`src/rtl/cxu_dispatch.sv`:
```
// cxu_dispatch: accepts one CPU CXU command, routes it to the CXU named by cxu_id, returns its result.
// Define CXU_DISPATCH_TIMEOUT_EN to bound the wait on a CXU with an error response after TIMEOUT_CYCLES.
module cxu_dispatch #(
   parameter int unsigned NUM_CXU        = 2,
   parameter logic [31:0] ERR_VALUE      = 32'hFFFF_FFFF,
   parameter int unsigned TIMEOUT_CYCLES = 256,
   localparam int unsigned DATA_W        = 32,
   localparam int unsigned FUNC_W        = 3,
   localparam int unsigned STATE_W       = 3,
   localparam int unsigned ID_W          = 4
) (
   input  logic                        clk,
   input  logic                        reset,
   input  logic                        cmd_valid,
   output logic                        cmd_ready,
   input  logic [FUNC_W-1:0]           cmd_payload_function_id,
   input  logic [DATA_W-1:0]           cmd_payload_inputs_0,
   input  logic [DATA_W-1:0]           cmd_payload_inputs_1,
   input  logic [STATE_W-1:0]          cmd_payload_state_id,
   input  logic [ID_W-1:0]             cmd_payload_cxu_id,
   input  logic                        cmd_payload_ready,
   output logic                        rsp_valid,
   input  logic                        rsp_ready,
   output logic [DATA_W-1:0]           rsp_payload_outputs_0,
   output logic                        rsp_payload_ready,
   output logic [NUM_CXU-1:0]          cxu_cmd_valid,
   input  logic [NUM_CXU-1:0]          cxu_cmd_ready,
   output logic [FUNC_W-1:0]           cxu_cmd_payload_function_id,
   output logic [DATA_W-1:0]           cxu_cmd_payload_inputs_0,
   output logic [DATA_W-1:0]           cxu_cmd_payload_inputs_1,
   output logic [STATE_W-1:0]          cxu_cmd_payload_state_id,
   input  logic [NUM_CXU-1:0]          cxu_rsp_valid,
   output logic [NUM_CXU-1:0]          cxu_rsp_ready,
   input  logic [NUM_CXU*DATA_W-1:0]   cxu_rsp_payload_outputs_0,
   output logic                        busy
);

   typedef enum logic [1:0] {IDLE, ISSUE, WAIT, RESP} state_t;

   state_t               state, state_n;
   logic [ID_W-1:0]      sel, sel_n;
   logic [DATA_W-1:0]    result_n;
   logic [FUNC_W-1:0]    func_n;
   logic [STATE_W-1:0]   sid_n;
   logic [DATA_W-1:0]    in0_n, in1_n;
   logic                 prdy_n;
   logic [NUM_CXU-1:0]   sel_oh_n;
   logic [NUM_CXU-1:0]   cxu_cmd_valid_n, cxu_rsp_ready_n;
   logic                 cmd_ready_n, rsp_valid_n, busy_n;
   logic                 cmd_hs, rsp_hs, expire;
   logic [DATA_W-1:0]    rsp_data;

   // Handshakes only ever involve the selected CXU since the other valid/ready bits are held low.
   assign cmd_hs = |(cxu_cmd_valid & cxu_cmd_ready);
   assign rsp_hs = |(cxu_rsp_valid & cxu_rsp_ready);

   // Result word of the selected CXU.
   always_comb begin
      rsp_data = '0;
      for (int unsigned k = 0; k < NUM_CXU; k++) begin
         if (sel == ID_W'(k)) rsp_data = cxu_rsp_payload_outputs_0[k*DATA_W +: DATA_W];
      end
   end

`ifdef CXU_DISPATCH_TIMEOUT_EN
   localparam int unsigned CNT_W = 16;
   localparam logic [CNT_W-1:0] TMO_LAST = CNT_W'(TIMEOUT_CYCLES - 1);
   logic [CNT_W-1:0] tmo_cnt;

   // Counts cycles spent waiting on the CXU; zero whenever a new command enters ISSUE.
   always_ff @(posedge clk or negedge reset) begin
      if (!reset)                               tmo_cnt <= '0;
      else if (state == IDLE)                   tmo_cnt <= '0;
      else if (state == ISSUE || state == WAIT) tmo_cnt <= tmo_cnt + CNT_W'(1);
   end

   assign expire = (state == ISSUE || state == WAIT) && (tmo_cnt == TMO_LAST);
`else
   localparam int unsigned tmo_cycles_unused = TIMEOUT_CYCLES;
   assign expire = 1'b0;
`endif

   // Next state, latched command fields and next registered outputs.
   always_comb begin
      state_n  = state;
      sel_n    = sel;
      result_n = rsp_payload_outputs_0;
      func_n   = cxu_cmd_payload_function_id;
      sid_n    = cxu_cmd_payload_state_id;
      in0_n    = cxu_cmd_payload_inputs_0;
      in1_n    = cxu_cmd_payload_inputs_1;
      prdy_n   = rsp_payload_ready;

      case (state)
         IDLE: begin
            if (cmd_valid && cmd_ready) begin
               sel_n  = cmd_payload_cxu_id;
               func_n = cmd_payload_function_id;
               sid_n  = cmd_payload_state_id;
               in0_n  = cmd_payload_inputs_0;
               in1_n  = cmd_payload_inputs_1;
               prdy_n = cmd_payload_ready;
               if (32'(cmd_payload_cxu_id) < NUM_CXU) begin
                  state_n = ISSUE;
               end else begin
                  result_n = ERR_VALUE;
                  state_n  = RESP;
               end
            end
         end
         ISSUE: begin
            // A response without the command handshake is dropped.
            if (cmd_hs && rsp_hs) begin
               result_n = rsp_data;
               state_n  = RESP;
            end else if (cmd_hs) begin
               state_n = WAIT;
            end
         end
         WAIT: begin
            if (rsp_hs) begin
               result_n = rsp_data;
               state_n  = RESP;
            end
         end
         RESP: begin
            if (rsp_ready) state_n = IDLE;
         end
         default: state_n = IDLE;
      endcase

      // A response on the expiry cycle has already moved us to RESP and wins.
      if (expire && state_n != RESP) begin
         result_n = ERR_VALUE;
         state_n  = RESP;
      end

      for (int unsigned k = 0; k < NUM_CXU; k++) begin
         sel_oh_n[k] = (sel_n == ID_W'(k));
      end

      cmd_ready_n     = (state_n == IDLE);
      rsp_valid_n     = (state_n == RESP);
      busy_n          = (state_n != IDLE);
      cxu_cmd_valid_n = (state_n == ISSUE) ? sel_oh_n : '0;
      cxu_rsp_ready_n = (state_n == ISSUE || state_n == WAIT) ? sel_oh_n : '0;
   end

   always_ff @(posedge clk or negedge reset) begin
      if (!reset) begin
         state                       <= IDLE;
         sel                         <= '0;
         cmd_ready                   <= 1'b0;
         rsp_valid                   <= 1'b0;
         busy                        <= 1'b0;
         rsp_payload_outputs_0       <= '0;
         rsp_payload_ready           <= 1'b0;
         cxu_cmd_valid               <= '0;
         cxu_rsp_ready               <= '0;
         cxu_cmd_payload_function_id <= '0;
         cxu_cmd_payload_inputs_0    <= '0;
         cxu_cmd_payload_inputs_1    <= '0;
         cxu_cmd_payload_state_id    <= '0;
      end else begin
         state                       <= state_n;
         sel                         <= sel_n;
         cmd_ready                   <= cmd_ready_n;
         rsp_valid                   <= rsp_valid_n;
         busy                        <= busy_n;
         rsp_payload_outputs_0       <= result_n;
         rsp_payload_ready           <= prdy_n;
         cxu_cmd_valid               <= cxu_cmd_valid_n;
         cxu_rsp_ready               <= cxu_rsp_ready_n;
         cxu_cmd_payload_function_id <= func_n;
         cxu_cmd_payload_inputs_0    <= in0_n;
         cxu_cmd_payload_inputs_1    <= in1_n;
         cxu_cmd_payload_state_id    <= sid_n;
      end
   end

endmodule

```
`config.mk`:
```
export PLATFORM = ihp-sg13g2
export DESIGN_NAME = cxu_dispatch
export DESIGN_NICKNAME = d
export VERILOG_FILES = /design/src/rtl/cxu_dispatch.sv
export SDC_FILE = /design/constraint.sdc
export NUM_CORES = 1
export LEC_CHECK = 0
export BUFFER_PORTS_ARGS = -buffer_cell sg13g2_buf_2
export CAP_MARGIN = 20
export CORE_MARGIN = 20
export CORE_UTILIZATION = 52
export DETAILED_ROUTE_END_ITERATION = 16
export GPL_TIMING_DRIVEN = 0
export PLACE_DENSITY = 0.88
export SETUP_SLACK_MARGIN = 0.5
export SLEW_MARGIN = 20
export SYNTH_ARGS = -nofsm -noshare
export SYNTH_HDL_FRONTEND = slang
export SYNTH_SLANG_ARGS = --single-unit
```
`constraint.sdc`:
```
create_clock -name clk -period 1.78 [get_ports clk]
set_input_delay 0.534 -clock clk [delete_from_list [all_inputs] [get_ports clk]]
set_output_delay 0.534 -clock clk [all_outputs]
set_load 0.01 [all_outputs]
```
# Word-level counts from Yosys, hierarchy flattened
# Index checks and enable logic that the tools add are counted.
# totals
input_bits	147
wordCells	59
ff_bits	116
# op_classes
n_eq_ne	12
reduce_logical	13
order_cmp	1
n_bitwise	2
mux	18
# ops
cell	n
two-way mux 32 bit	6
one-hot mux 32 bit (3 select lines)	1
two-way mux 2 bit	8
equality test 2 bit, second input constant	4
equality test 4 x 1 -> 1 bit, second input constant	2
logical NOT 4 bit	2
two-way mux 4 bit	2
!= test 2 bit, second input constant	4
one-hot mux 2 bit (4 select lines)	1
AND reduction 5 bit	1
AND 2 bit	2
equality test 2 x 1 -> 1 bit, second input constant	2
logical NOT 2 bit	2
less-than comparator 4 x 2 -> 1 bit, second input constant	1
OR reduction 2 bit	2
nonzero test 3 bit	1
logical AND 1 bit	2
AND reduction 2 bit	1
nonzero test 2 bit	1
logical OR 1 bit	1

# Logic depth before layout (Yosys ltp)
# Gate-level depths: netlist (run 1).
# depth
word_depth	8
depth_mapped	7
depth_no_buf	4

# Worst setup path before layout (run 1)
# No wires, ideal clock.
# synth_timing
kind	input to register
startpoint	input port cmd_valid
endpoint	register rsp_payload_outputs_0[0]
stages	7
required_time_ns	1.658
slack_ns	0.435
arrival_ns	1.223
setup_time_ns	0.122
path_buffers	3
cell_sequence	and2_1 > and2_1 > buf_2 > a22oi_1 > buf_4 > buf_16 > mux2_1
# synth_via
elab_chain_len	3
# synth_lines
element	line	rtl
start: declaration	14	input logic cmd_valid,
logical AND 1 bit	96	if (cmd_valid && cmd_ready) begin
!= test 2 bit (no line)	--	
AND reduction 5 bit (no line)	--	
end signal: assignment	170	rsp_payload_outputs_0 <= result_n;
end: declaration	24	output logic [DATA_W-1:0] rsp_payload_outputs_0,
# Every way passes these cells.
# A chain may end at the register's enable or synchronous reset.

# Final worst setup path (run 1)
# layout_timing
startpoint	register cxu_cmd_payload_inputs_0[28]
endpoint	output port cxu_cmd_payload_inputs_0[28]
# layout_lines
element	line	rtl
start: declaration	29	output logic [DATA_W-1:0] cxu_cmd_payload_inputs_0,
start signal: assignment	175	cxu_cmd_payload_inputs_0 <= in0_n;
# No word-level cell between the ends.

==> results.py, run 1 <==
metrics = {
    "critical_path": {
        "cp_data_required_time_ps": 1250,
        "worst_path_max_delay_cell": "dfrbpq_1",
        "cp-end-kind": "output port",
        "start_kind": "flop",
        "path_cells": "buf_2",
        "crit_fanout": 2,
        "crit_buf_inv": 1,
        "cp_data_arrival_time_ps": 730,
        "cpLargestDelayFamily": "flip-flops",
        "cpPeakStageDelay_ps": 200,
        "crit_type": "reg2out",
    },
    "synth": {
        "synth_comb_area_leader": "multiplexers",
        "netlist_area_um2": 9200,
        "synth-seq-area-share": 0.617,
        "synth_area_leader_cell": "dfrbpq_1",
        "synth_seq_cells": 116,
        "synth-simple-area-share": 0.0518,
        "syn_nets": 530,
        "yosys.area.top_type_share": 0.617,
        "synth-compound-area-share": 0.0778,
        "syn_inst": 383,
        "ys.flop_type": "dfrbpq_1",
        "yosysWarnings": 1,
        "yosysMostFrequentCell": "dfrbpq_1",
        "synth.avg_cell_area_um2": 24.0,
        "synthTopCellsByCount": "dfrbpq_1 (116), mux2_1 (106), and2_1 (34), o21ai_1 (34), a21oi_1 (33)",
        "synthMuxAreaShare": 0.209,
        "netlist_top_cells_area": "dfrbpq_1 (62%), mux2_1 (21%), and2_1 (3.4%), o21ai_1 (3.4%), a21oi_1 (3.3%)",
        "synth_cell_types": 22,
        "synth_xor_area_frac": 0,
    },
    "final_layout": {
        "diodes": 0,
        "multiInputGateArea_um2": 3120,
        "area_growth_pct": 43.3,
        "seq_area_um2": 5770,
        "finalInstanceArea_um2": 13200,
        "drive_gt1_frac": 0.498,
        "fillers": 652,
        "nets": 890,
    },
    "clock_network": {
        "postCtsHoldBufs": 0,
        "cts_tree": "built",
        "clockBufferDepth": 3,
        "cts_sinks": 116,
        "numCtsBuffers": 49,
        "clk_latency_ps": 420,
        "clkTransAtPathRegs_ps": 40,
        "cts_max_level": 5,
        "clockRootBuffer": "buf_4",
    },
    "global_routing": {
        "grt_pass1_wl_um": 35200,
        "antenna_found_initial": 0,
        "gr-total-overflow": 0,
        "grt_use_total": 0.105,
        "grt_pass1_vias": 4536,
        "grt_max_degree": 17,
    },
    "route": {
        "drtAntennaViolNets": 0,
        "drtIter0Drc": 229,
        "routed_wirelength_um": 24800,
        "route.detailed.drc": 0,
        "vias": 4245,
        "wl_per_cell_um": 33.0,
        "dr.pass1.iters": 4,
        "vias_per_cell": 5.64,
    },
    "timing": {
        "min_period_over_period": 0.710,
        "drv_fanout": 1,
        "slew_violations": 0,
        "rsz0062_at_grt": "yes",
        "skew_ps": 11.3,
        "report.final.hold_viol_count": 0,
        "finalCriticalPeriod_ps": 1260,
        "max_freq_ghz": 0.791,
        "tns_ps": 0,
        "slew_headroom": 0.897,
        "setup_viol": 0,
        "tightest_slew_ps": 259,
    },
    "pwr": {
        "seqPwrFrac": 0.498,
        "internal-power_w": 0.00873,
        "p_leak_nw": 367,
        "p_clk_frac": 0.187,
        "combinationalPowerShare": 0.315,
        "power.switching_w": 0.00297,
        "swShare": 0.254,
        "vdd_drop_max_mv": 9.66,
        "powerDensity_nw_per_um2": 887,
    },
    "placement": {
        "io_buffer_count": 256,
        "place_area_um2": 11800,
        "gp_congestion": 0.629,
        "hpwl_um": 18900,
    },
    "floorplan": {
        "dieHeight_um": 173,
        "core_um2": 17000,
        "die_width_um": 173,
        "ios": 257,
        "num_rows": 34,
        "die_area_um2": 29900,
        "initial_core_util": 0.541,
        "tapCellCount": 0,
    },
    "hold_path": {
        "holdCritPathClass": "in2reg",
    },
    "run": {
        "max-cap-violations": 0,
    },
    "outcome": {
        "outcome": "finished with violations",
        "violations": "max-fanout violations",
    },
}
## power by group through the flow
| stage | Combinational [W] | Clock, W | Sequential, W |
|---|---|---|---|
| floorplan | 0.00155 | 0 | 0.00589 |
| global placement | 0.00319 | 0 | 0.00568 |
| detailed placement | 0.00339 | 0 | 0.00571 |
| CTS | 0.00343 | 0.00219 | 0.00570 |
| global route | 0.00396 | 0.00235 | 0.00591 |
| finish | 0.00368 | 0.00219 | 0.00583 |
## registers in the layout (all words and copies together) (netlist names)
signal and cells:
state 2, cmd_ready 1, cxu_cmd_valid 2, rsp_payload_outputs_0 32
rsp_valid 1, cxu_cmd_payload_inputs_1 32, sel 4, busy 1
rsp_payload_ready 1, cxu_cmd_payload_state_id 3, cxu_cmd_payload_function_id 3, cxu_cmd_payload_inputs_0 32
cxu_rsp_ready 2
## layout make-up
cell class,count,share of cell area
plain buffers,28,0.0297
clock buffers,49,0.0649
clock inverters,12,0.00495
inverters,5,0.00206
multi-input cells,234,0.236
flip-flops and latches,116,0.437
repair buffers,309,0.225
## through the flow
step                hold slack (ps)  setup slack (ps)   util  power, W  cells
finish                          294               516  0.775    0.0117    753
detailed placement              309              -198  0.696   0.00910    682
floorplan                       297               450      -   0.00743    383
global placement                307              -346  0.678   0.00887    639
global route                    270               480  0.775    0.0122    753
CTS                             285               510  0.753    0.0113    744
## per-layer routing
layer   global-route usage  wire length [um]  vias up
Metal3               0.171             10900       72
Metal2               0.260             13500     1986
Metal4             0.00105               421        2
Metal5                   0                65        -
Metal1                   -                 -     2185
## timing repair
item / 4_1_cts / 5_1_grt
setup buffers: 1 / 9
pin swaps: 1 / 1
gates resized for setup: 11 / 66
endpoints found under the setup margin: 46 / 87
gates cloned: 0 / 0
## worst reg2reg max path, stage delays in order (launching register included)
cell,delay [ps]
dfrbpq_2,200
and2_2,120
and2_1,90
buf_4,120
buf_4,120
buf_8,90
buf_8,70
buf_4,120
mux2_1,180
## logic make-up (layout without fill, tap and decap cells)
kind of cell	Yosys count	count (layout)
and+or+nand+nor	52	52
AOI/OAI and AO/OA	76	76
muxes	106	106
buffers and inverters	33	403
DFF	116	116
## worst paths after layout
kind | end | depth (start not counted) | slack (ps) | startpoint
max in group asynchronous | cxu_cmd_payload_inputs_1[27] | 5 | 600 | reset
max reg2reg | cxu_cmd_payload_inputs_0[13] | 8 | 550 | cmd_ready
min in group asynchronous | cxu_cmd_payload_inputs_1[25] | 2 | 460 | reset
max | cxu_cmd_payload_inputs_0[28] | 1 | 520 | cxu_cmd_payload_inputs_0[28]
min | sel[0] | 3 | 290 | cmd_payload_cxu_id[0]
min reg2reg | rsp_payload_outputs_0[7] | 1 | 320 | rsp_payload_outputs_0[7]
## cells in the final DEF, fill, tap and decap left out
cell type,count
nor2_1,2
and2_1,33
a21o_1,2
inv_1,17
nor3_1,4
buf_4,40
dfrbpq_2,46
nand3_1,1
nand2b_1,2
a21oi_1,33
a221oi_1,2
buf_1,59
o21ai_1,34
and2_2,1
a22oi_1,5
buf_16,3
and3_1,1
mux2_1,106
nor2_2,1
buf_8,34
or3_1,3
buf_2,250
nand2_1,4
dfrbpq_1,70
No activity file was read; power rests on OpenSTA's default activity.
==> run 2: changes to the inputs <==
- CORE_UTILIZATION: 52 -> 48
- PLACE_DENSITY: 0.88 -> 0.82
- clock period: 1.78 -> 1.2 ns (I/O delays scaled with it)
==> run 2 against run 1 <==
Compared with the run above:
- the run ends with max-fanout violations, negative setup slack unresolved
- critical path depth up 8
- power up 75%
- setup slack worse by 530 ps
- sequential cell count unchanged
- wire length up 43%
- hold slack worse by 170 ps
- sequential power up 53%
- global-route usage up 1.8 points
- combinational power up 120%
- clock power up 56%
- non-clock buffer count up 142
- final cell count up 19%
- critical path type is now reg2reg
==> results.py, run 2 (synthesized netlist as in run 1, its figures left out) <==
metrics = {
    "timing": {
        "tightest_slew_ps": 217,
        "rsz0062_at_grt": "yes",
        "setup_viol": 2,
        "slew_violations": 0,
        "hold_ws_ps": 122,
        "tns_ps": -14.7,
        "setup_ws_ps": -13.5,
        "max_freq_ghz": 0.824,
        "min_period_over_period": 1.01,
        "skew_ps": 18.0,
        "slew_headroom": 0.914,
        "report.final.hold_viol_count": 0,
        "drv_fanout": 1,
        "finalCriticalPeriod_ps": 1210,
    },
    "floorplan": {
        "core_um2": 18300,
        "initial_core_util": 0.503,
        "ios": 257,
        "dieHeight_um": 178,
        "tapCellCount": 0,
        "die_width_um": 178,
        "num_rows": 35,
        "die_area_um2": 31900,
    },
    "final_layout": {
        "nets": 1032,
        "area_growth_pct": 67.9,
        "final_common_cell": "buf_2",
        "diodes": 0,
        "final_cell_mix": "buf_2 (230), buf_1 (156), mux2_1 (106)",
        "reg.largest.list": "cxu_cmd_payload_inputs_0: 32 flops, cxu_cmd_payload_inputs_1: 32 flops, rsp_payload_outputs_0: 32 flops",
        "drive_gt1_frac": 0.496,
    },
    "clock_network": {
        "clockBufferDepth": 3,
        "postCtsHoldBufs": 0,
        "clockRootBuffer": "buf_4",
        "clk_latency_ps": 440,
        "cts_sinks": 116,
        "cts_max_level": 5,
        "clkTransAtPathRegs_ps": 50,
        "cts_tree": "built",
        "numCtsBuffers": 49,
    },
    "placement": {
        "pre_cts_slack_ps": -582,
        "hpwl_um": 19700,
        "gp_congestion": 0.582,
        "io_buffer_count": 256,
    },
    "route": {
        "vias": 5551,
        "wl_per_cell_um": 39.7,
        "dr.pass1.iters": 4,
        "vias_per_cell": 6.20,
        "drtIter0Drc": 569,
        "route.detailed.drc": 0,
        "routed_wirelength_um": 35500,
        "drtAntennaViolNets": 0,
    },
    "outcome": {
        "outcome": "finished with violations",
        "violations": "max-fanout violations, negative setup slack",
    },
    "critical_path": {
        "cpPeakStageDelay_ps": 200,
        "crit_type": "reg2reg",
        "path_cells": "nor2_2 > and2_1 > buf_8 > buf_1 > buf_8 > buf_16 > buf_8 > buf_8 > mux2_1",
        "cp-startpoint": "state[1]",
        "cp_data_arrival_time_ps": 1520,
        "start_kind": "flop",
        "crit_top_cell": "buf_8",
        "rr_startpoint": "state[1]",
        "crit_fanout": 8,
        "cp-end-kind": "flop",
        "rr_worst_depth": 9,
        "cp_data_required_time_ps": 1510,
        "worst_path_max_delay_cell": "dfrbpq_2",
    },
    "global_routing": {
        "gr-total-overflow": 0,
        "grt_pass1_wl_um": 42000,
        "grt_use_total": 0.123,
        "antenna_found_initial": 0,
        "grt_max_degree": 17,
        "grt_pass1_vias": 5146,
    },
    "pwr": {
        "internal-power_w": 0.0148,
        "p_leak_nw": 376,
        "swShare": 0.279,
        "combinationalPowerShare": 0.399,
        "seqPwrFrac": 0.435,
        "power.switching_w": 0.00573,
        "vdd_drop_max_mv": 14.7,
        "power.total_w": 0.0205,
        "p_clk_frac": 0.166,
        "powerDensity_nw_per_um2": 1330,
    },
    "hold_path": {
        "holdPathStages": 2,
        "holdCritPathClass": "in2reg",
        "min_from": "cmd_payload_inputs_1[6]",
    },
    "run": {
        "max-cap-violations": 0,
    },
}
==> run 2: power by group through the flow <==
stage	Clock (W)	Sequential, W	Combinational [W]
detailed placement	0	0.00848	0.00504
floorplan	0	0.00873	0.00230
global placement	0	0.00842	0.00478
global route	0.00360	0.00901	0.00863
CTS	0.00324	0.00847	0.00642
finish	0.00342	0.00894	0.00819
==> run 2: area by class of cell <==
type                            instances  area [um^2]
Inverter                                5         30.8
Fill cell                             513         2840
Timing Repair Buffer                  451         5050
Clock buffer                           49          856
Clock inverter                         12         65.3
Buffer                                 28          503
Multi-Input combinational cell        234         3160
Sequential cell                       116         5800
==> run 2: timing repair <==
action	4_1_cts	5_1_grt
pin swaps	8	9
gates resized for setup	124	105
setup buffers	99	53
setup endpoints to repair	317	254
==> run 2: path summary, 6_finish.rpt <==
kind,end,slack [ps]
min in group asynchronous,cxu_cmd_payload_inputs_1[22],340
setup / recovery,cxu_cmd_payload_inputs_0[11],-10
hold reg to reg,rsp_payload_outputs_0[19],310
hold / removal,cxu_cmd_payload_inputs_1[6],120
setup reg to reg,cxu_cmd_payload_inputs_0[11],-10
max in group asynchronous,cxu_cmd_payload_inputs_1[20],470
==> run 2: stage by stage <==
step | utilization | instance area, um^2 | std cells
4_1_cts | 0.782 | 14300 | 842
6_report | 0.845 | 15500 | 895
5_1_grt | 0.845 | 15500 | 895
3_3_place_gp | 0.631 | 11500 | 639
3_5_place_dp | 0.648 | 11900 | 682
2_1_floorplan | - | 9220 | 383
==> run 2: critical path, delay by kind of cell, from the launching register on <==
kind	cells	cell delay [ps]
simple gates	2	210
buf+inv	6	490
flops	1	200
mux	1	190
==> run 2: metal layers <==
metal / vias up / wire [um] / global-route usage
Metal5: - / 19 / 0.00123
Metal4: 2 / 3780 / 0.0185
Metal3: 379 / 13500 / 0.169
Metal2: 2707 / 18200 / 0.325
Metal1: 2463 / - / -
==> run 3: changes to the inputs <==
- CORE_UTILIZATION: 48 -> 49
- CTS_BUF_LIST: not set -> sg13g2_buf_4
- PLACE_DENSITY: 0.82 -> 0.83
==> run 3 against run 2 <==
Compared with the run above:
- the flow still finishes with violations (max-fanout violations, negative setup slack)
- die area is 1.6% lower
- sequential cell count did not move
- power decreased by 0.69%
- critical path type unchanged
==> results.py, run 3 (synthesized netlist as in run 1, its figures left out) <==
metrics = {
    "outcome": {
        "outcome": "finished with violations",
        "violations": "max-fanout violations, negative setup slack",
    },
    "final_layout": {
        "area_growth_pct": 74.3,
        "fin_util": 0.887,
        "reg.largest.list": "cxu_cmd_payload_inputs_0: 32 flops, cxu_cmd_payload_inputs_1: 32 flops, rsp_payload_outputs_0: 32 flops",
        "diodes": 0,
        "fillers": 427,
        "nets": 1033,
        "multiInputGateArea_um2": 3140,
        "final_cell_mix": "buf_2 (221), buf_1 (148), mux2_1 (106)",
        "seq_area_um2": 5790,
        "final_common_cell": "buf_2",
        "drive_gt1_frac": 0.498,
    },
    "critical_path": {
        "cp-end-kind": "flop",
        "worst_path_max_delay_cell": "dfrbpq_2",
        "start_kind": "flop",
        "reg2reg_slack_ps": -80,
        "cpPeakStageDelay_ps": 210,
        "cp_data_arrival_time_ps": 1530,
        "crit_buf_inv": 3,
        "path_cells": "a22oi_1 > o21ai_1 > a22oi_1 > buf_8 > buf_16 > buf_16 > mux2_1",
        "cpLargestDelayFamily": "compound AO/OA/AOI/OAI gates",
        "crit_type": "reg2reg",
        "cp_data_required_time_ps": 1450,
        "crit_fanout": 8,
    },
    "clock_network": {
        "cts_sinks": 116,
        "clockBufferDepth": 3,
        "clockRootBuffer": "buf_4",
        "cts_tree": "built",
        "cts_max_level": 5,
        "numCtsBuffers": 49,
        "clkTransAtPathRegs_ps": 50,
        "clk_latency_ps": 400,
    },
    "floorplan": {
        "num_rows": 35,
        "core_um2": 18100,
        "ios": 257,
        "die_area_um2": 31300,
        "dieHeight_um": 177,
        "die_width_um": 177,
        "tapCellCount": 0,
        "initial_core_util": 0.509,
    },
    "global_routing": {
        "metal2_usage": 0.340,
        "grt_max_degree": 17,
        "grt_pass1_wl_um": 41300,
        "grt_pass1_vias": 5072,
        "grt_use_total": 0.121,
        "gr-total-overflow": 0,
        "metal3_usage": 0.156,
        "top_usage_layer": "Metal2",
        "use_metal4": 0.0122,
        "antenna_found_initial": 0,
    },
    "pwr": {
        "p_leak_nw": 353,
        "powerDensity_nw_per_um2": 1270,
        "vdd_drop_max_mv": 15.2,
    },
    "timing": {
        "slew_headroom": 0.901,
        "skew_ps": 34.7,
        "tns_ps": -1790,
        "hold_ws_ps": 173,
        "report.final.hold_viol_count": 0,
        "rsz0062_at_grt": "yes",
        "drv_fanout": 1,
        "setup_ws_ps": -76.8,
        "max_freq_ghz": 0.783,
        "finalCriticalPeriod_ps": 1280,
        "tightest_slew_ps": 249,
        "setup_viol": 33,
        "slew_violations": 0,
        "min_period_over_period": 1.06,
    },
    "route": {
        "vias_per_cell": 6.39,
        "route.detailed.drc": 0,
        "drtIter0Drc": 587,
        "wl_per_cell_um": 40.8,
        "routed_wirelength_um": 36500,
        "drtAntennaViolNets": 0,
        "dr.pass1.iters": 5,
        "vias": 5722,
    },
    "placement": {
        "hpwl_um": 19400,
        "io_buffer_count": 256,
        "pre_cts_slack_ps": -626,
        "gp_congestion": 0.599,
    },
    "hold_path": {
        "holdCritPathClass": "in2reg",
    },
    "run": {
        "max-cap-violations": 0,
    },
}
-- run 3: path summary, 6_finish.rpt --
check,from,to,depth (start not counted)
setup reg to reg,cxu_cmd_valid[1],rsp_payload_outputs_0[30],7
min in group asynchronous,reset,cxu_cmd_payload_inputs_1[12],3
setup / recovery,cxu_cmd_valid[1],rsp_payload_outputs_0[30],7
max in group asynchronous,reset,cxu_cmd_payload_inputs_1[15],4
hold / removal,cmd_payload_inputs_0[3],cxu_cmd_payload_inputs_0[3],2
hold reg to reg,rsp_payload_outputs_0[18],rsp_payload_outputs_0[18],1
-- run 3: area by class of cell --
cell class | instances | share of cell area
Inverter | 5 | 0.00215
Clock inverter | 12 | 0.00407
Clock buffer | 49 | 0.0443
Multi-Input combinational cell | 234 | 0.196
Sequential cell | 116 | 0.361
Timing Repair Buffer | 452 | 0.352
Buffer | 28 | 0.0407
-- run 3: worst reg2reg max path: cells and delay by family (launching register included) --
kind / cells / stage delay (ps)
mux: 1 / 170
compound gates: 3 / 480
buf+inv: 3 / 290
flops: 1 / 210
-- run 3: routing by layer --
| metal | wire length, um | share of wire |
|---|---|---|
| Metal4 | 3810 | 0.10 |
| Metal2 | 19700 | 0.54 |
| Metal5 | 0 | 0 |
| Metal3 | 13000 | 0.36 |
-- run 3: repair_timing --
action / in CTS / in global routing
pin swaps: 12 / 7
gates resized for setup: 133 / 133
gates cloned: 0 / 0
setup endpoints to repair: 326 / 251
setup buffers: 104 / 49
hold buffers: 0 / 0
-- run 3: per-stage QoR --
stage	instance area, um^2	power, W	std cells
6_report	16000	0.0204	896
3_3_place_gp	11500	0.0132	639
4_1_cts	14400	0.0176	847
2_1_floorplan	9220	0.0110	383
3_5_place_dp	11900	0.0135	682
5_1_grt	16000	0.0211	896
-- run 3: power breakdown --
part	switching [W]	internal, W	total (W)
combinational	0.00345	0.00512	0.00857
sequential	0.000944	0.00799	0.00894
clock	0.00136	0.00152	0.00288
total	0.00576	0.0146	0.0204
